==> config.mk <==
export PLATFORM = asap7
export DESIGN_NAME = imem_loader_flat
export DESIGN_NICKNAME = d
export VERILOG_FILES = /design/src/rtl/pegasus_pkg.sv /design/src/rtl/imem_loader_if.sv /design/src/rtl/imem_word_packer.sv /design/src/rtl/imem_loader.sv /design/src/flat_wrapper.sv
export SDC_FILE = /design/constraint.sdc
export NUM_CORES = 1
export LEC_CHECK = 0
export BUFFER_PORTS_ARGS = -buffer_cell BUFx2_ASAP7_75t_R
export CELL_PAD_IN_SITES_DETAIL_PLACEMENT = 1
export CELL_PAD_IN_SITES_GLOBAL_PLACEMENT = 2
export CORE_MARGIN = 1
export CORE_UTILIZATION = 41
export CORNER = TC
export CTS_BUF_LIST = BUFx16f_ASAP7_75t_R
export CTS_CLUSTER_DIAMETER = 40
export DETAILED_ROUTE_END_ITERATION = 7
export PLACE_DENSITY = 0.95
export SLEW_MARGIN = 20
export SYNTH_ARGS = -nofsm -noshare
export SYNTH_HDL_FRONTEND = slang
export SYNTH_SLANG_ARGS = --single-unit
==> constraint.sdc <==
# times in ps, capacitances in fF
create_clock -name clk -period 925 [get_ports clk]
set_input_delay 185 -clock clk [delete_from_list [all_inputs] [get_ports clk]]
set_output_delay 185 -clock clk [all_outputs]
set_load 1 [all_outputs]
==> src/rtl/pegasus_pkg.sv <==
// Shared definitions for the instruction-memory side of the core.
//   IMEM_DEPTH     : number of 32-bit instruction words in IMEM
//   INSTR_W        : instruction width in bits
//   loader_state_e : state encoding of the program loader FSM
// Imported by imem_loader_if, imem_word_packer and imem_loader.
package pegasus_pkg;

  localparam int IMEM_DEPTH = 64;
  localparam int INSTR_W    = 32;

  typedef enum logic [2:0] {
    ST_IDLE    = 3'd0,
    ST_HEADER  = 3'd1,
    ST_PAYLOAD = 3'd2,
    ST_WRITE   = 3'd3,
    ST_CHECK   = 3'd4,
    ST_DONE    = 3'd5
  } loader_state_e;

endpackage

==> src/rtl/imem_loader_if.sv <==
// Byte-stream input and IMEM write port of the program loader.
//   byte_valid / byte_data / byte_ready : host byte stream (transfer = valid & ready)
//   imem_we / imem_waddr / imem_wdata   : one-cycle word write into IMEM
// Modports:
//   master : host / IMEM side (drives the stream, observes the writes)
//   slave  : loader side (accepts the stream, drives the writes)
interface imem_loader_if #(
  parameter int ADDR_W = 32
) ();

  logic                           byte_valid;
  logic [7:0]                     byte_data;
  logic                           byte_ready;
  logic                           imem_we;
  logic [ADDR_W-1:0]              imem_waddr;
  logic [pegasus_pkg::INSTR_W-1:0] imem_wdata;

  modport master (
    output byte_valid, byte_data,
    input  byte_ready, imem_we, imem_waddr, imem_wdata
  );

  modport slave (
    input  byte_valid, byte_data,
    output byte_ready, imem_we, imem_waddr, imem_wdata
  );

endinterface

==> src/rtl/imem_word_packer.sv <==
// Packs four consecutive stream bytes into one little-endian instruction word.
// Ports:
//   clk, reset_n : clock, asynchronous active-low reset
//   clear        : restart packing at byte 0 (issued when a load starts)
//   byte_en      : a payload byte is transferred this cycle
//   byte_data    : the transferred byte
//   word         : completed word; valid only while word_ready is high
//   word_ready   : high in the cycle the 4th byte of a word is transferred
// The first three bytes are held in a shift register; the completed word is
// formed combinationally from the 4th byte so the loader can capture it in
// the same cycle and move straight to its write state.
module imem_word_packer
  import pegasus_pkg::*;
(
  input  logic               clk,
  input  logic               reset_n,
  input  logic               clear,
  input  logic               byte_en,
  input  logic [7:0]         byte_data,
  output logic [INSTR_W-1:0] word,
  output logic               word_ready
);

  logic [1:0]  byte_cnt;
  logic [23:0] shift_q;

  // Newest byte enters at the top, so after three bytes byte 0 sits in [7:0].
  assign word       = {byte_data, shift_q};
  assign word_ready = byte_en && (byte_cnt == 2'd3);

  // NOTE: sequential state is updated with non-blocking assignments so every
  // register samples values from before the clock edge.
  always_ff @(posedge clk or negedge reset_n) begin
    if (!reset_n) begin
      byte_cnt <= 2'd0;
      shift_q  <= 24'd0;
    end else if (clear) begin
      byte_cnt <= 2'd0;
    end else if (byte_en) begin
      byte_cnt <= byte_cnt + 2'd1;  // wraps to 0 after the 4th byte
      shift_q  <= {byte_data, shift_q[23:8]};
    end
  end

endmodule

==> src/rtl/imem_loader.sv <==
// Program loader: receives a byte stream from the host link, packs it into
// 32-bit instructions and writes them to IMEM from word 0 upward, holding the
// core in reset (cpu_hold) while loading.
// Stream format: header byte N (word count, 1..DEPTH), then 4*N payload bytes,
// least significant byte of each word first.
// Optional feature (macro IMEM_LOADER_CHECKSUM_EN): one trailing byte after the
// last word must equal the XOR of the header and all payload bytes.
// Ports:
//   clk, reset_n : clock, asynchronous active-low reset
//   start        : one-cycle pulse; starts a load from IDLE or DONE
//   bus          : imem_loader_if.slave (byte stream in, IMEM write port out)
//   cpu_hold     : high while a load is in progress
//   busy         : FSM is neither IDLE nor DONE
//   done         : sticky, load completed correctly; cleared by start
//   error        : sticky, bad header or checksum; cleared by start
module imem_loader
  import pegasus_pkg::*;
#(
  parameter int DEPTH  = IMEM_DEPTH,
  parameter int ADDR_W = 32
) (
  input  logic         clk,
  input  logic         reset_n,
  input  logic         start,
  imem_loader_if.slave bus,
  output logic         cpu_hold,
  output logic         busy,
  output logic         done,
  output logic         error
);

  // Word counter must be able to hold DEPTH itself (the final count).
  localparam int         CNT_W     = $clog2(DEPTH) + 1;
  localparam logic [8:0] DEPTH_LIM = 9'(DEPTH);

  loader_state_e      state;
  logic [CNT_W-1:0]   n_words;
  logic [CNT_W-1:0]   word_idx;
  logic               we_q;
  logic [ADDR_W-1:0]  waddr_q;
  logic [INSTR_W-1:0] wdata_q;
`ifdef IMEM_LOADER_CHECKSUM_EN
  logic [7:0]         csum;
`endif

  logic               byte_ready_c;
  logic               xfer;
  logic               start_ok;
  logic [INSTR_W-1:0] packed_word;
  logic               word_ready;

  // byte_ready depends on the state register only, never on byte_valid.
  // NOTE: every signal written in always_comb gets a default first, so no
  // path leaves it unassigned and no latch is inferred.
  always_comb begin
    byte_ready_c = 1'b0;
    busy         = 1'b1;
    case (state)
      ST_HEADER, ST_PAYLOAD: byte_ready_c = 1'b1;
`ifdef IMEM_LOADER_CHECKSUM_EN
      ST_CHECK:              byte_ready_c = 1'b1;
`endif
      ST_IDLE, ST_DONE:      busy = 1'b0;
      default:               ;
    endcase
  end

  assign xfer     = bus.byte_valid && byte_ready_c;
  assign start_ok = start && ((state == ST_IDLE) || (state == ST_DONE));

  assign bus.byte_ready = byte_ready_c;
  assign bus.imem_we    = we_q;
  assign bus.imem_waddr = waddr_q;
  assign bus.imem_wdata = wdata_q;

  imem_word_packer u_packer (
    .clk        (clk),
    .reset_n    (reset_n),
    .clear      (start_ok),
    .byte_en    (xfer && (state == ST_PAYLOAD)),
    .byte_data  (bus.byte_data),
    .word       (packed_word),
    .word_ready (word_ready)
  );

  always_ff @(posedge clk or negedge reset_n) begin
    if (!reset_n) begin
      state    <= ST_IDLE;
      n_words  <= '0;
      word_idx <= '0;
      we_q     <= 1'b0;
      waddr_q  <= '0;
      wdata_q  <= '0;
      cpu_hold <= 1'b0;
      done     <= 1'b0;
      error    <= 1'b0;
`ifdef IMEM_LOADER_CHECKSUM_EN
      csum     <= 8'd0;
`endif
    end else begin
      // Write strobe is only ever set for the single WRITE cycle.
      we_q <= 1'b0;
      case (state)
        ST_IDLE, ST_DONE: begin
          if (start) begin
            state    <= ST_HEADER;
            done     <= 1'b0;
            error    <= 1'b0;
            cpu_hold <= 1'b1;
            word_idx <= '0;
          end
        end

        ST_HEADER: begin
          if (xfer) begin
`ifdef IMEM_LOADER_CHECKSUM_EN
            csum <= bus.byte_data;
`endif
            if ((bus.byte_data == 8'd0) || ({1'b0, bus.byte_data} > DEPTH_LIM)) begin
              error    <= 1'b1;
              cpu_hold <= 1'b0;
              state    <= ST_DONE;
            end else begin
              n_words <= CNT_W'(bus.byte_data);
              state   <= ST_PAYLOAD;
            end
          end
        end

        ST_PAYLOAD: begin
          if (xfer) begin
`ifdef IMEM_LOADER_CHECKSUM_EN
            csum <= csum ^ bus.byte_data;
`endif
            if (word_ready) begin
              state   <= ST_WRITE;
              we_q    <= 1'b1;
              waddr_q <= {{(ADDR_W-CNT_W){1'b0}}, word_idx};
              wdata_q <= packed_word;
            end
          end
        end

        ST_WRITE: begin
          word_idx <= word_idx + CNT_W'(1);
          if ((word_idx + CNT_W'(1)) == n_words) begin
`ifdef IMEM_LOADER_CHECKSUM_EN
            state <= ST_CHECK;
`else
            state    <= ST_DONE;
            done     <= 1'b1;
            cpu_hold <= 1'b0;
`endif
          end else begin
            state <= ST_PAYLOAD;
          end
        end

`ifdef IMEM_LOADER_CHECKSUM_EN
        ST_CHECK: begin
          if (xfer) begin
            if (bus.byte_data == csum) done  <= 1'b1;
            else                       error <= 1'b1;
            cpu_hold <= 1'b0;
            state    <= ST_DONE;
          end
        end
`endif

        default: begin
          state    <= ST_IDLE;
          cpu_hold <= 1'b0;
        end
      endcase
    end
  end

endmodule

==> src/flat_wrapper.sv <==
// flat-port wrapper written by rule: the top's interface ports become plain ports
module imem_loader_flat import pegasus_pkg::*;
#(
  parameter int DEPTH  = IMEM_DEPTH,
  parameter int ADDR_W = 32
)
  (clk, reset_n, start, cpu_hold, busy, done, error, bus_byte_valid, bus_byte_data, bus_byte_ready, bus_imem_we, bus_imem_waddr, bus_imem_wdata);
  imem_loader_if #(.ADDR_W(ADDR_W)) bus_i ();
  input  logic clk;
  input  logic reset_n;
  input  logic start;
  output logic cpu_hold;
  output logic busy;
  output logic done;
  output logic error;
  input wire logic [$bits(bus_i.byte_valid)-1:0] bus_byte_valid;
  input wire logic [$bits(bus_i.byte_data)-1:0] bus_byte_data;
  output wire logic [$bits(bus_i.byte_ready)-1:0] bus_byte_ready;
  output wire logic [$bits(bus_i.imem_we)-1:0] bus_imem_we;
  output wire logic [$bits(bus_i.imem_waddr)-1:0] bus_imem_waddr;
  output wire logic [$bits(bus_i.imem_wdata)-1:0] bus_imem_wdata;
  assign bus_i.byte_valid = bus_byte_valid;
  assign bus_i.byte_data = bus_byte_data;
  assign bus_byte_ready = bus_i.byte_ready;
  assign bus_imem_we = bus_i.imem_we;
  assign bus_imem_waddr = bus_i.imem_waddr;
  assign bus_imem_wdata = bus_i.imem_wdata;
  imem_loader #(.DEPTH(DEPTH), .ADDR_W(ADDR_W)) u_core (.clk(clk), .reset_n(reset_n), .start(start), .bus(bus_i), .cpu_hold(cpu_hold), .busy(busy), .done(done), .error(error));
endmodule
==> results of run 1 <==
[area by class of cell]
cell class | count | area, um^2
Multi-Input combinational cell | 235 | 22.7
Sequential cell | 86 | 32.6
Timing Repair Buffer | 58 | 4.27
Clock inverter | 7 | 0.598
Fill cell | 1012 | 75.0
Tie cell | 111 | 4.86
Inverter | 60 | 2.71
Tap cell | 90 | 2.62
Clock buffer | 9 | 2.89
[cell families after synthesis]
family                 count (synthesis)  share of synthesized area
XOR/XNOR                               6                     0.0156
flip-flops                            86                      0.527
other                                  2                    0.00141
AO/OA/AOI/OAI                        107                      0.177
buffers and inverters                108                      0.104
AND/OR/NAND/NOR                      122                      0.175
[worst max-delay path, cell delays in order]
cell,delay [ps]
BUFx2,18
INVx1,9
OR4x1,88
OR3x1,74
INVx4,72
OA21x2,57
AND2x2,23
AO21x1,18
[cell usage in the layout, fill, tap and decap left out]
cell and count:
INVx5 2, AND2x2 35, OA22x2 1, TIEHIx1 86, AOI21x1 19, XOR2x2 1
XNOR2x2 5, INVx2 1, OA21x2 39, NAND3x1 1, OR4x1 4, NOR2x1 19
AND4x1 2, INVx1 58, TIELOx1 25, DFFASRHQNx1 86, OAI21x1 7, BUFx3 3
BUFx2 55, BUFx16f 9, OR2x2 4, AOI22x1 1, INVx4 5, AO21x1 37
AO221x1 1, AO32x1 2, NAND2x1 35, OR3x1 9, INVx3 1, AND3x1 13
[where the power goes]
| group | switching, W | internal (W) |
|---|---|---|
| clock network | 0.0000479 | 0.0000702 |
| registers | 0.0000302 | 0.000133 |
| logic | 0.0000547 | 0.0000622 |
| total | 0.000133 | 0.000265 |
[routing by layer]
metal,vias up,part of all wire,track usage
M6,0,0,0
M1,1485,-,-
M4,66,0.072,0.0207
M7,-,0,0
M2,2166,0.37,0.149
M3,195,0.52,0.148
M5,0,0.041,0.0305
[registers in the layout, summed over array words and instances, names as in the netlist, 2 cells and up]
register and count:
u_core.n_words 7, u_core.bus.imem_waddr 7, u_core.word_idx 7, u_core.state 3
u_core.u_packer.shift_q 24, u_core.bus.imem_wdata 32, u_core.u_packer.byte_cnt 2
[metrics by stage]
step | total power (W) | worst slack, ps | utilization | hold WS, ps | instance area [um^2]
floorplan | 0.000264 | 518 | - | 61.0 | 66.6
global placement | 0.000278 | 352 | 0.471 | 63.5 | 69.8
detailed placement | 0.000281 | 337 | 0.471 | 64.0 | 69.8
CTS | 0.000400 | 392 | 0.494 | 60.9 | 73.3
global route | 0.000412 | 361 | 0.494 | 63.2 | 73.3
finish | 0.000398 | 370 | 0.494 | 61.4 | 73.3
[worst paths after layout]
kind | from | to | slack (ps) | depth (start not counted)
worst min-delay path | u_core.u_packer.shift_q[8] | u_core.u_packer.shift_q[0] | 61 | 1
worst min register to register | u_core.u_packer.shift_q[8] | u_core.u_packer.shift_q[0] | 61 | 1
max in group asynchronous | reset_n | u_core.cpu_hold | 658 | 2
min in group asynchronous | reset_n | u_core.bus.imem_wdata[14] | 137 | 1
worst max register to register | u_core.state[2] | u_core.state[2] | 403 | 7
worst max-delay path | bus_byte_valid | u_core.state[2] | 370 | 8
==> impl_results.md, run 1 <==
- RSZ-0062 raised after global routing: no
- Fraction of layout cells with a size suffix above 1: 0.284
- Die Height: 14.3 um
- Endpoint type of the worst setup path: flop
- Post-route antenna net violation count: 0
- Worst-margin pin slew: 220 ps
- Root Buffer: BUFx16f
- Clk buf depth: 2
- Post-Synthesis Cells: 431
- Initial detailed-routing violation count: 73
- Drt wl/cell: 1.75 um
- Die Area: 204 um^2
- RePlAce Congestion: 0.506
- TritonCTS clock tree: built
- Post-Syn Area: 61.8 um^2
- Die Span X: 14.3 um
- Synth Warn #: 1
- Via-to-Cell Ratio: 5.96
- Cell variety after synth: 27
- Routed wl M3: 595 um
- IO buf count: 56
- Skew final: 3.50 ps
- First-pass GRT wire length: 1.90 mm
- Setup TNS: 0 ps
- # setup viols final: 0
- Cell with the most instances after synthesis: DFFASRHQNx1
- CTS resizes: 0
- Yosys top cell by area: DFFASRHQNx1
- Slew Limit Headroom: 0.313
- HPWL Detailed: 837 um
- Insertion delay to the later sink of the worst-skew pair: 48 ps
- CP Data Arrival Time: 582 ps
- Site row count: 45
- Final worst path period share: 0.600
- Core Footprint: 148 um^2
- Sequential share of the synthesized area: 0.527
- Achievable frequency: 1.80 GHz
- M4 WL: 83 um
- Gr usage total: 0.0714
- Worst-path maximum fanout: 72
- M2 wire length: 422 um
- P&R area growth vs syn: 18.5%
- Yosys reg bits: 86
- Total gr overflow: 0
- Finished Layout Cells: 656
- Main synth FF type: DFFASRHQNx1
- Final Hold Vio Count: 0
- Asr flop ratio synth: 1.00
- H-Tree Depth: 3
- Largest net degree at the start of global routing: 73
- Leak pwr: 49.0 nW
- Cts bufs inserted: 9
- Avg Synthesized Cell Area: 0.143 um^2
- Worst vdd ir: 0.00134 V
- Ant. Diodes: 0
- TritonRoute pass-1 iters: 4
- Vias in the first global route: 3,939
- Clock transition at path regs: 12 ps
- Initial Util: 0.417
- Outcome: complete, no violations
- Routed wire length: 1.15 mm
- DRC viols: 0
- Worst Path Required: 952 ps
- Total number of vias: 3,912
- Layout Nets: 573
- Fin crit period: 555 ps
- Slew Limit Fails: 0
- Placed cells: 640
- Hold Buf Count CTS: 0
- Setup crit start kind: primary input
- Hold Path Class: flop to flop
- PwrDens: 5430 nW/um^2
- Main area contributors after synthesis: DFFASRHQNx1 53%, OA21x2 6.4%, AO21x1 5.2%
- Setup Buffers After CTS: 0
- Clk sinks: 86
- Max-cap viol count: 0
- CP Class: primary input to flop
- Post-synth top area share: 0.527
- I/O Pins: 82
- Most frequent cells after synthesis: 86 x DFFASRHQNx1, 58 x INVx1, 44 x BUFx2
Power figures use the tool's default switching activity.
==> run 2, diff against run 1 <==
- CORE_UTILIZATION: 41 -> 34
- PLACE_DENSITY: 0.95 -> 0.85
- clock period: 925 -> 460 ps (I/O delays scaled with it)
==> run 2 against run 1 <==
  * Flip-flop and latch count unchanged
  * Setup slack got worse by 310 ps
  * Design area increased by 1.2%
  * Clock-buffer cell count unchanged
  * Critical endpoint is now u_core.bus.imem_wdata[16]
  * Power increased by 100%
  * Via count decreased by 0.20%
==> impl_results.md, run 2 (synthesis gave the netlist of run 1 again) <==
- M4 WL: 79 um (was 83 um)
- Cts bufs inserted: 9 (unchanged)
- Root Buffer: BUFx16f (unchanged)
- Die Span X: 15.5 um (was 14.3 um)
- CP Class: flop to flop (was primary input to flop)
- Max FFs per register: 32 (unchanged)
- Max-cap viol count: 0 (unchanged)
- Fin crit period: 399 ps
- Routed wire length: 1.19 mm (was 1.15 mm)
- Commonest non-fill, non-tap cells in the layout: 86 x DFFASRHQNx1, 86 x TIEHIx1, 58 x INVx1 (unchanged)
- Final Hold Vio Count: 0 (unchanged)
- Ant. Diodes: 0 (unchanged)
- TritonRoute pass-1 iters: 3 (was 4)
- Site row count: 49 (was 45)
- Outcome: complete, no violations (unchanged)
- Layout Nets: 577 (was 573)
- Clk buf depth: 2 (unchanged)
- Hold depth: 1 (unchanged)
- Post-route antenna net violation count: 0 (unchanged)
- First-pass GRT wire length: 1.94 mm (was 1.90 mm)
- # setup viols final: 0 (unchanged)
- Worst Path Required: 489 ps (was 952 ps)
- Worst-path maximum fanout: 41 (was 72)
- Die Area: 240 um^2 (was 204 um^2)
- Worst path slowest cell: DFFASRHQNx1 (was OR4x1)
- M2 wire length: 438 um (was 422 um)
- Finished Layout Cells: 668 (was 656)
- # fillers: 1,123 (was 1,012)
- CP peak stage delay: 95 ps (was 88 ps)
- Endpoint type of the worst setup path: flop (unchanged)
- CP Data Arrival Time: 427 ps (was 582 ps)
- Worst R2R End: u_core.bus.imem_wdata[16] (was u_core.state[2])
- Leak pwr: 50.0 nW (was 49.0 nW)
- Skew final: 3.96 ps (was 3.50 ps)
- Reg2Reg Setup Slack: 61 ps (was 403 ps)
- TritonCTS clock tree: built (unchanged)
- Slew Limit Headroom: 0.485 (was 0.313)
- Via-to-Cell Ratio: 5.84 (was 5.96)
- H-Tree Depth: 3 (unchanged)
- Clock transition at path regs: 13 ps (was 12 ps)
- Cell chain of the critical path: INVx4 > OR4x1 > OR3x1 > INVx4 > BUFx6f > OA21x2 (was BUFx2 > INVx1 > OR4x1 > OR3x1 > INVx4 > OA21x2 > AND2x2 > AO21x1)
- Total number of vias: 3,904 (was 3,912)
- Core Footprint: 178 um^2 (was 148 um^2)
- Largest net degree at the start of global routing: 52 (was 73)
- Vias in the first global route: 3,970 (was 3,939)
- Routed wl M3: 618 um (was 595 um)
- IO buf count: 56 (unchanged)
- Initial detailed-routing violation count: 70 (was 73)
- Initial Util: 0.348 (was 0.417)
- Hold Path Class: flop to flop (unchanged)
- RePlAce Congestion: 0.527 (was 0.506)
- P&R area growth vs syn: 19.9% (was 18.5%)
- Drt wl/cell: 1.78 um (was 1.75 um)
- I/O Pins: 82 (unchanged)
- RSZ-0062 raised after global routing: no (unchanged)
- DRC viols: 0 (unchanged)
- Reg2Reg Depth: 6 (was 7)
- Final worst path period share: 0.867
- CTS resizes: 0 (unchanged)
- Most Frequent Cell on Critical Path: INVx4
- Die Height: 15.5 um (was 14.3 um)
- Clk sinks: 86 (unchanged)
- Buf/Inv on CP: 3 (unchanged)
- Gr usage total: 0.0629 (was 0.0714)
- Hold_sp: u_core.u_packer.shift_q[14] (was u_core.u_packer.shift_q[8])
- Worst vdd ir: 0.00262 V (was 0.00134 V)
- HPWL Detailed: 891 um (was 837 um)
- Setup crit start kind: flop (was primary input)
- Insertion delay to the later sink of the worst-skew pair: 49 ps (was 48 ps)
- Setup TNS: 0 ps (unchanged)
- WHS Endpoint: u_core.u_packer.shift_q[6] (was u_core.u_packer.shift_q[0])
- Total gr overflow: 0 (unchanged)
- CP delay by family, top: buffers and inverters (was simple AND/OR/NAND/NOR gates)
- RR Startpoint: u_core.state[0] (was u_core.state[2])
- Hold Buf Count CTS: 0 (unchanged)
- Placed cells: 652 (was 640)
- Fraction of layout cells with a size suffix above 1: 0.289 (was 0.284)
- Setup Buffers After CTS: 0 (unchanged)
- Slew Limit Fails: 0 (unchanged)
- Worst-margin pin slew: 165 ps (was 220 ps)
- PwrDens: 10,800 nW/um^2 (was 5430 nW/um^2)
- Achievable frequency: 2.51 GHz
==> run 2: cell types whose count changed in the layout (fill, tap and decap cells not counted), sizes merged <==
cell / delta
INV: -1
BUF: +4
CKINVDC: +1
==> run 2: layout make-up <==
cell class              count  area, um^2  share of cell area
clock buffers               9        2.89              0.0389
clock inverters             7       0.802              0.0108
inverters                  60        2.71              0.0366
multi-input cells         235        22.7               0.306
flip-flops and latches     86        32.6               0.440
well taps                  98        2.86              0.0385
tie cells                 111        4.86              0.0655
repair buffers             62        4.74              0.0639
==> run 2: power by group <==
group,switching (W),leakage (nW),internal [W]
logic,0.000113,29.5,0.000127
registers,0.0000587,15.2,0.000266
clock network,0.0000967,5.28,0.000141
total,0.000268,50.0,0.000535
==> run 2: routing by layer <==
metal	GRT usage	vias up	share of wire
M7	0	-	0
M6	0	0	0
M5	0.0228	0	0.041
M4	0.0244	65	0.067
M3	0.130	159	0.52
M2	0.131	2187	0.37
M1	-	1493	-
==> run 2: worst max path at each step <==
stage	from	end	slack (ps)	depth (start not counted)
floorplan	bus_byte_data[1]	u_core.n_words[5]	146	7
global placement	bus_byte_valid	u_core.bus.imem_wdata[22]	63	7
detailed placement	bus_byte_valid	u_core.cpu_hold	59	9
CTS	u_core.state[0]	u_core.bus.imem_wdata[15]	60	6
global route	u_core.state[0]	u_core.bus.imem_wdata[15]	48	6
finish	u_core.state[0]	u_core.bus.imem_wdata[16]	61	6
==> run 2: through the flow <==
stage	utilization	hold slack, ps	setup slack (ps)	power [W]	instance area (um^2)
final	0.417	59.1	61.3	0.000803	74.2
after global routing	0.417	62.5	47.8	0.000833	74.2
after CTS	0.417	61.6	60.1	0.000811	74.2
after detailed placement	0.396	64.1	58.8	0.000571	70.5
after global placement	0.396	63.5	63.2	0.000566	70.5
after floorplan	-	61.0	146	0.000531	66.6
==> run 3, diff against run 2 <==
- PLACE_DENSITY: 0.85 -> 0.83
==> run 3 against run 2 <==
  * Combinational power about the same
  * Utilization increased by 0.20 points
  * Wire length increased by 1.5%
  * Worst hold slack got worse by 14 ps
  * Via count increased by 0.20%
  * Critical path type unchanged
  * Largest power group unchanged
==> impl_results.md, run 3 (synthesis gave the netlist of run 1 again) <==
- Outcome: complete, no violations (unchanged)
- Achievable frequency: 2.41 GHz (was 2.51 GHz)
- Die Span X: 15.5 um (unchanged)
- Largest net degree at the start of global routing: 83 (was 52)
- Worst R2R End: u_core.bus.imem_wdata[29] (was u_core.bus.imem_wdata[16])
- Commonest non-fill, non-tap cells in the layout: 86 x DFFASRHQNx1, 86 x TIEHIx1, 58 x INVx1 (unchanged)
- Core Footprint: 178 um^2 (unchanged)
- Skew final: 4.04 ps (was 3.96 ps)
- Clk sinks: 86 (unchanged)
- Hold Path Class: primary input to asynchronous set/reset pin (was flop to flop)
- IO buf count: 56 (unchanged)
- Final worst path period share: 0.900 (was 0.867)
- First-pass GRT wire length: 1.92 mm (was 1.94 mm)
- Via-to-Cell Ratio: 5.85 (was 5.84)
- Setup Buffers After CTS: 0 (unchanged)
- # setup viols final: 0 (unchanged)
- Worst Path Required: 488 ps (was 489 ps)
- Setup TNS: 0 ps (unchanged)
- Gr usage total: 0.0629 (about the same)
- PwrDens: 10,800 nW/um^2 (about the same)
- Slew Limit Fails: 0 (unchanged)
- Initial Util: 0.348 (unchanged)
- Max-cap viol count: 0 (unchanged)
- Ant. Diodes: 0 (unchanged)
- RR Startpoint: u_core.state[0] (unchanged)
- Leak pwr: 50.9 nW (was 50.0 nW)
- Clk buf depth: 2 (unchanged)
- Worst vdd ir: 0.00285 V (was 0.00262 V)
- Reg2Reg Depth: 7 (was 6)
- CTS resizes: 0 (unchanged)
- Design Power: 0.000808 W (was 0.000803 W)
- Total number of vias: 3,912 (was 3,904)
- TritonCTS clock tree: built (unchanged)
- RePlAce Congestion: 0.548 (was 0.527)
- Insertion delay to the later sink of the worst-skew pair: 48 ps (was 49 ps)
- Crit path to: u_core.bus.imem_wdata[29] (was u_core.bus.imem_wdata[16])
- Max FFs per register: 32 (unchanged)
- Vias in the first global route: 3,842 (was 3,970)
- Final Hold Vio Count: 0 (unchanged)
- Worst-margin pin slew: 177 ps (was 165 ps)
- CP Class: flop to flop (unchanged)
- Clock transition at path regs: 12 ps (was 13 ps)
- Die Area: 240 um^2 (unchanged)
- TritonRoute pass-1 iters: 4 (was 3)
- Post-route antenna net violation count: 0 (unchanged)
- Initial detailed-routing violation count: 65 (was 70)
- DP Worst Slack: 51.3 ps (was 58.8 ps)
- RSZ-0062 raised after global routing: no (unchanged)
- Reg2Reg Setup Slack: 46 ps (was 61 ps)
- HPWL Detailed: 885 um (was 891 um)
- Total gr overflow: 0 (unchanged)
- Endpoint type of the worst setup path: flop (unchanged)
- Die Height: 15.5 um (unchanged)
- Site row count: 49 (unchanged)
- Fraction of layout cells with a size suffix above 1: 0.291 (was 0.289)
- Hold Buf Count CTS: 0 (unchanged)
- Cts bufs inserted: 9 (unchanged)
- I/O Pins: 82 (unchanged)
- Final core occ: 0.419 (was 0.417)
- DRC viols: 0 (unchanged)
- Final setup margin: 45.8 ps (was 61.3 ps)
- P&R area growth vs syn: 20.5% (was 19.9%)
- Root Buffer: BUFx16f (unchanged)
- Slew Limit Headroom: 0.446 (was 0.485)
- Worst-path maximum fanout: 37 (was 41)
- Layout Nets: 578 (was 577)
- CP Data Arrival Time: 443 ps (was 427 ps)
- Setup crit start kind: flop (unchanged)
- Drt wl/cell: 1.80 um (was 1.78 um)
- Routed wire length: 1.20 mm (was 1.19 mm)
- H-Tree Depth: 3 (unchanged)
- Worst setup path start: u_core.state[0] (unchanged)
- Fin crit period: 414 ps (was 399 ps)
-- run 3: changes by cell type in the layout (fill, tap and decap cells not counted), sizes merged --
cell | previous run | this run
BUF | 71 | 72
CKINVDC | 1 | 0
INV | 66 | 67
-- run 3: worst min path at each step --
stage | slack (ps) | from | cells after the start | end
floorplan | 61 | u_core.u_packer.shift_q[8] | 1 | u_core.u_packer.shift_q[0]
global placement | 64 | u_core.u_packer.shift_q[14] | 1 | u_core.u_packer.shift_q[6]
detailed placement | 64 | u_core.u_packer.shift_q[10] | 1 | u_core.u_packer.shift_q[2]
CTS | 62 | u_core.u_packer.shift_q[10] | 1 | u_core.u_packer.shift_q[2]
global route | 43 | reset_n | 1 | u_core.bus.imem_we
finish | 46 | reset_n | 1 | u_core.bus.imem_we
-- run 3: critical path: stages (launching register included) --
cell         delay (ps)
DFFASRHQNx1          93
INVx4                21
OR4x1                42
OR3x1                60
INVx4                55
BUFx10               54
AND2x2               28
AO21x1               15
-- run 3: routing by layer --
layer | global-route usage | part of all wire | up-vias | routed length [um]
M7 | 0 | 0 | - | 0
M6 | 0 | 0 | 0 | 0
M5 | 0.0233 | 0.045 | 0 | 54
M4 | 0.0247 | 0.065 | 60 | 78
M3 | 0.130 | 0.51 | 176 | 620
M2 | 0.130 | 0.37 | 2181 | 450
M1 | - | - | 1495 | -
-- run 3: power by group --
part           switching, W  total [W]  internal, W
clock             0.0000979   0.000240     0.000142
sequential        0.0000596   0.000326     0.000266
combinational      0.000114   0.000242     0.000128
-- run 3: per-stage QoR --
stage	area [um^2]	hold slack (ps)	cells
CTS	73.9	62.3	667
detailed placement	70.4	63.8	651
global placement	70.4	63.7	651
finish	74.5	45.6	669
global route	74.5	43.1	669
floorplan	66.6	61.0	540
-- run 3: final cells by class --
class / instances / area [um^2]
clock buffers: 9 / 2.89
tie cells: 111 / 4.86
well taps: 98 / 2.86
repair buffers: 63 / 5.29
clock inverters: 7 / 0.612
multi-input cells: 235 / 22.7
inverters: 60 / 2.71
fillers: 1117 / 103
flip-flops and latches: 86 / 32.6
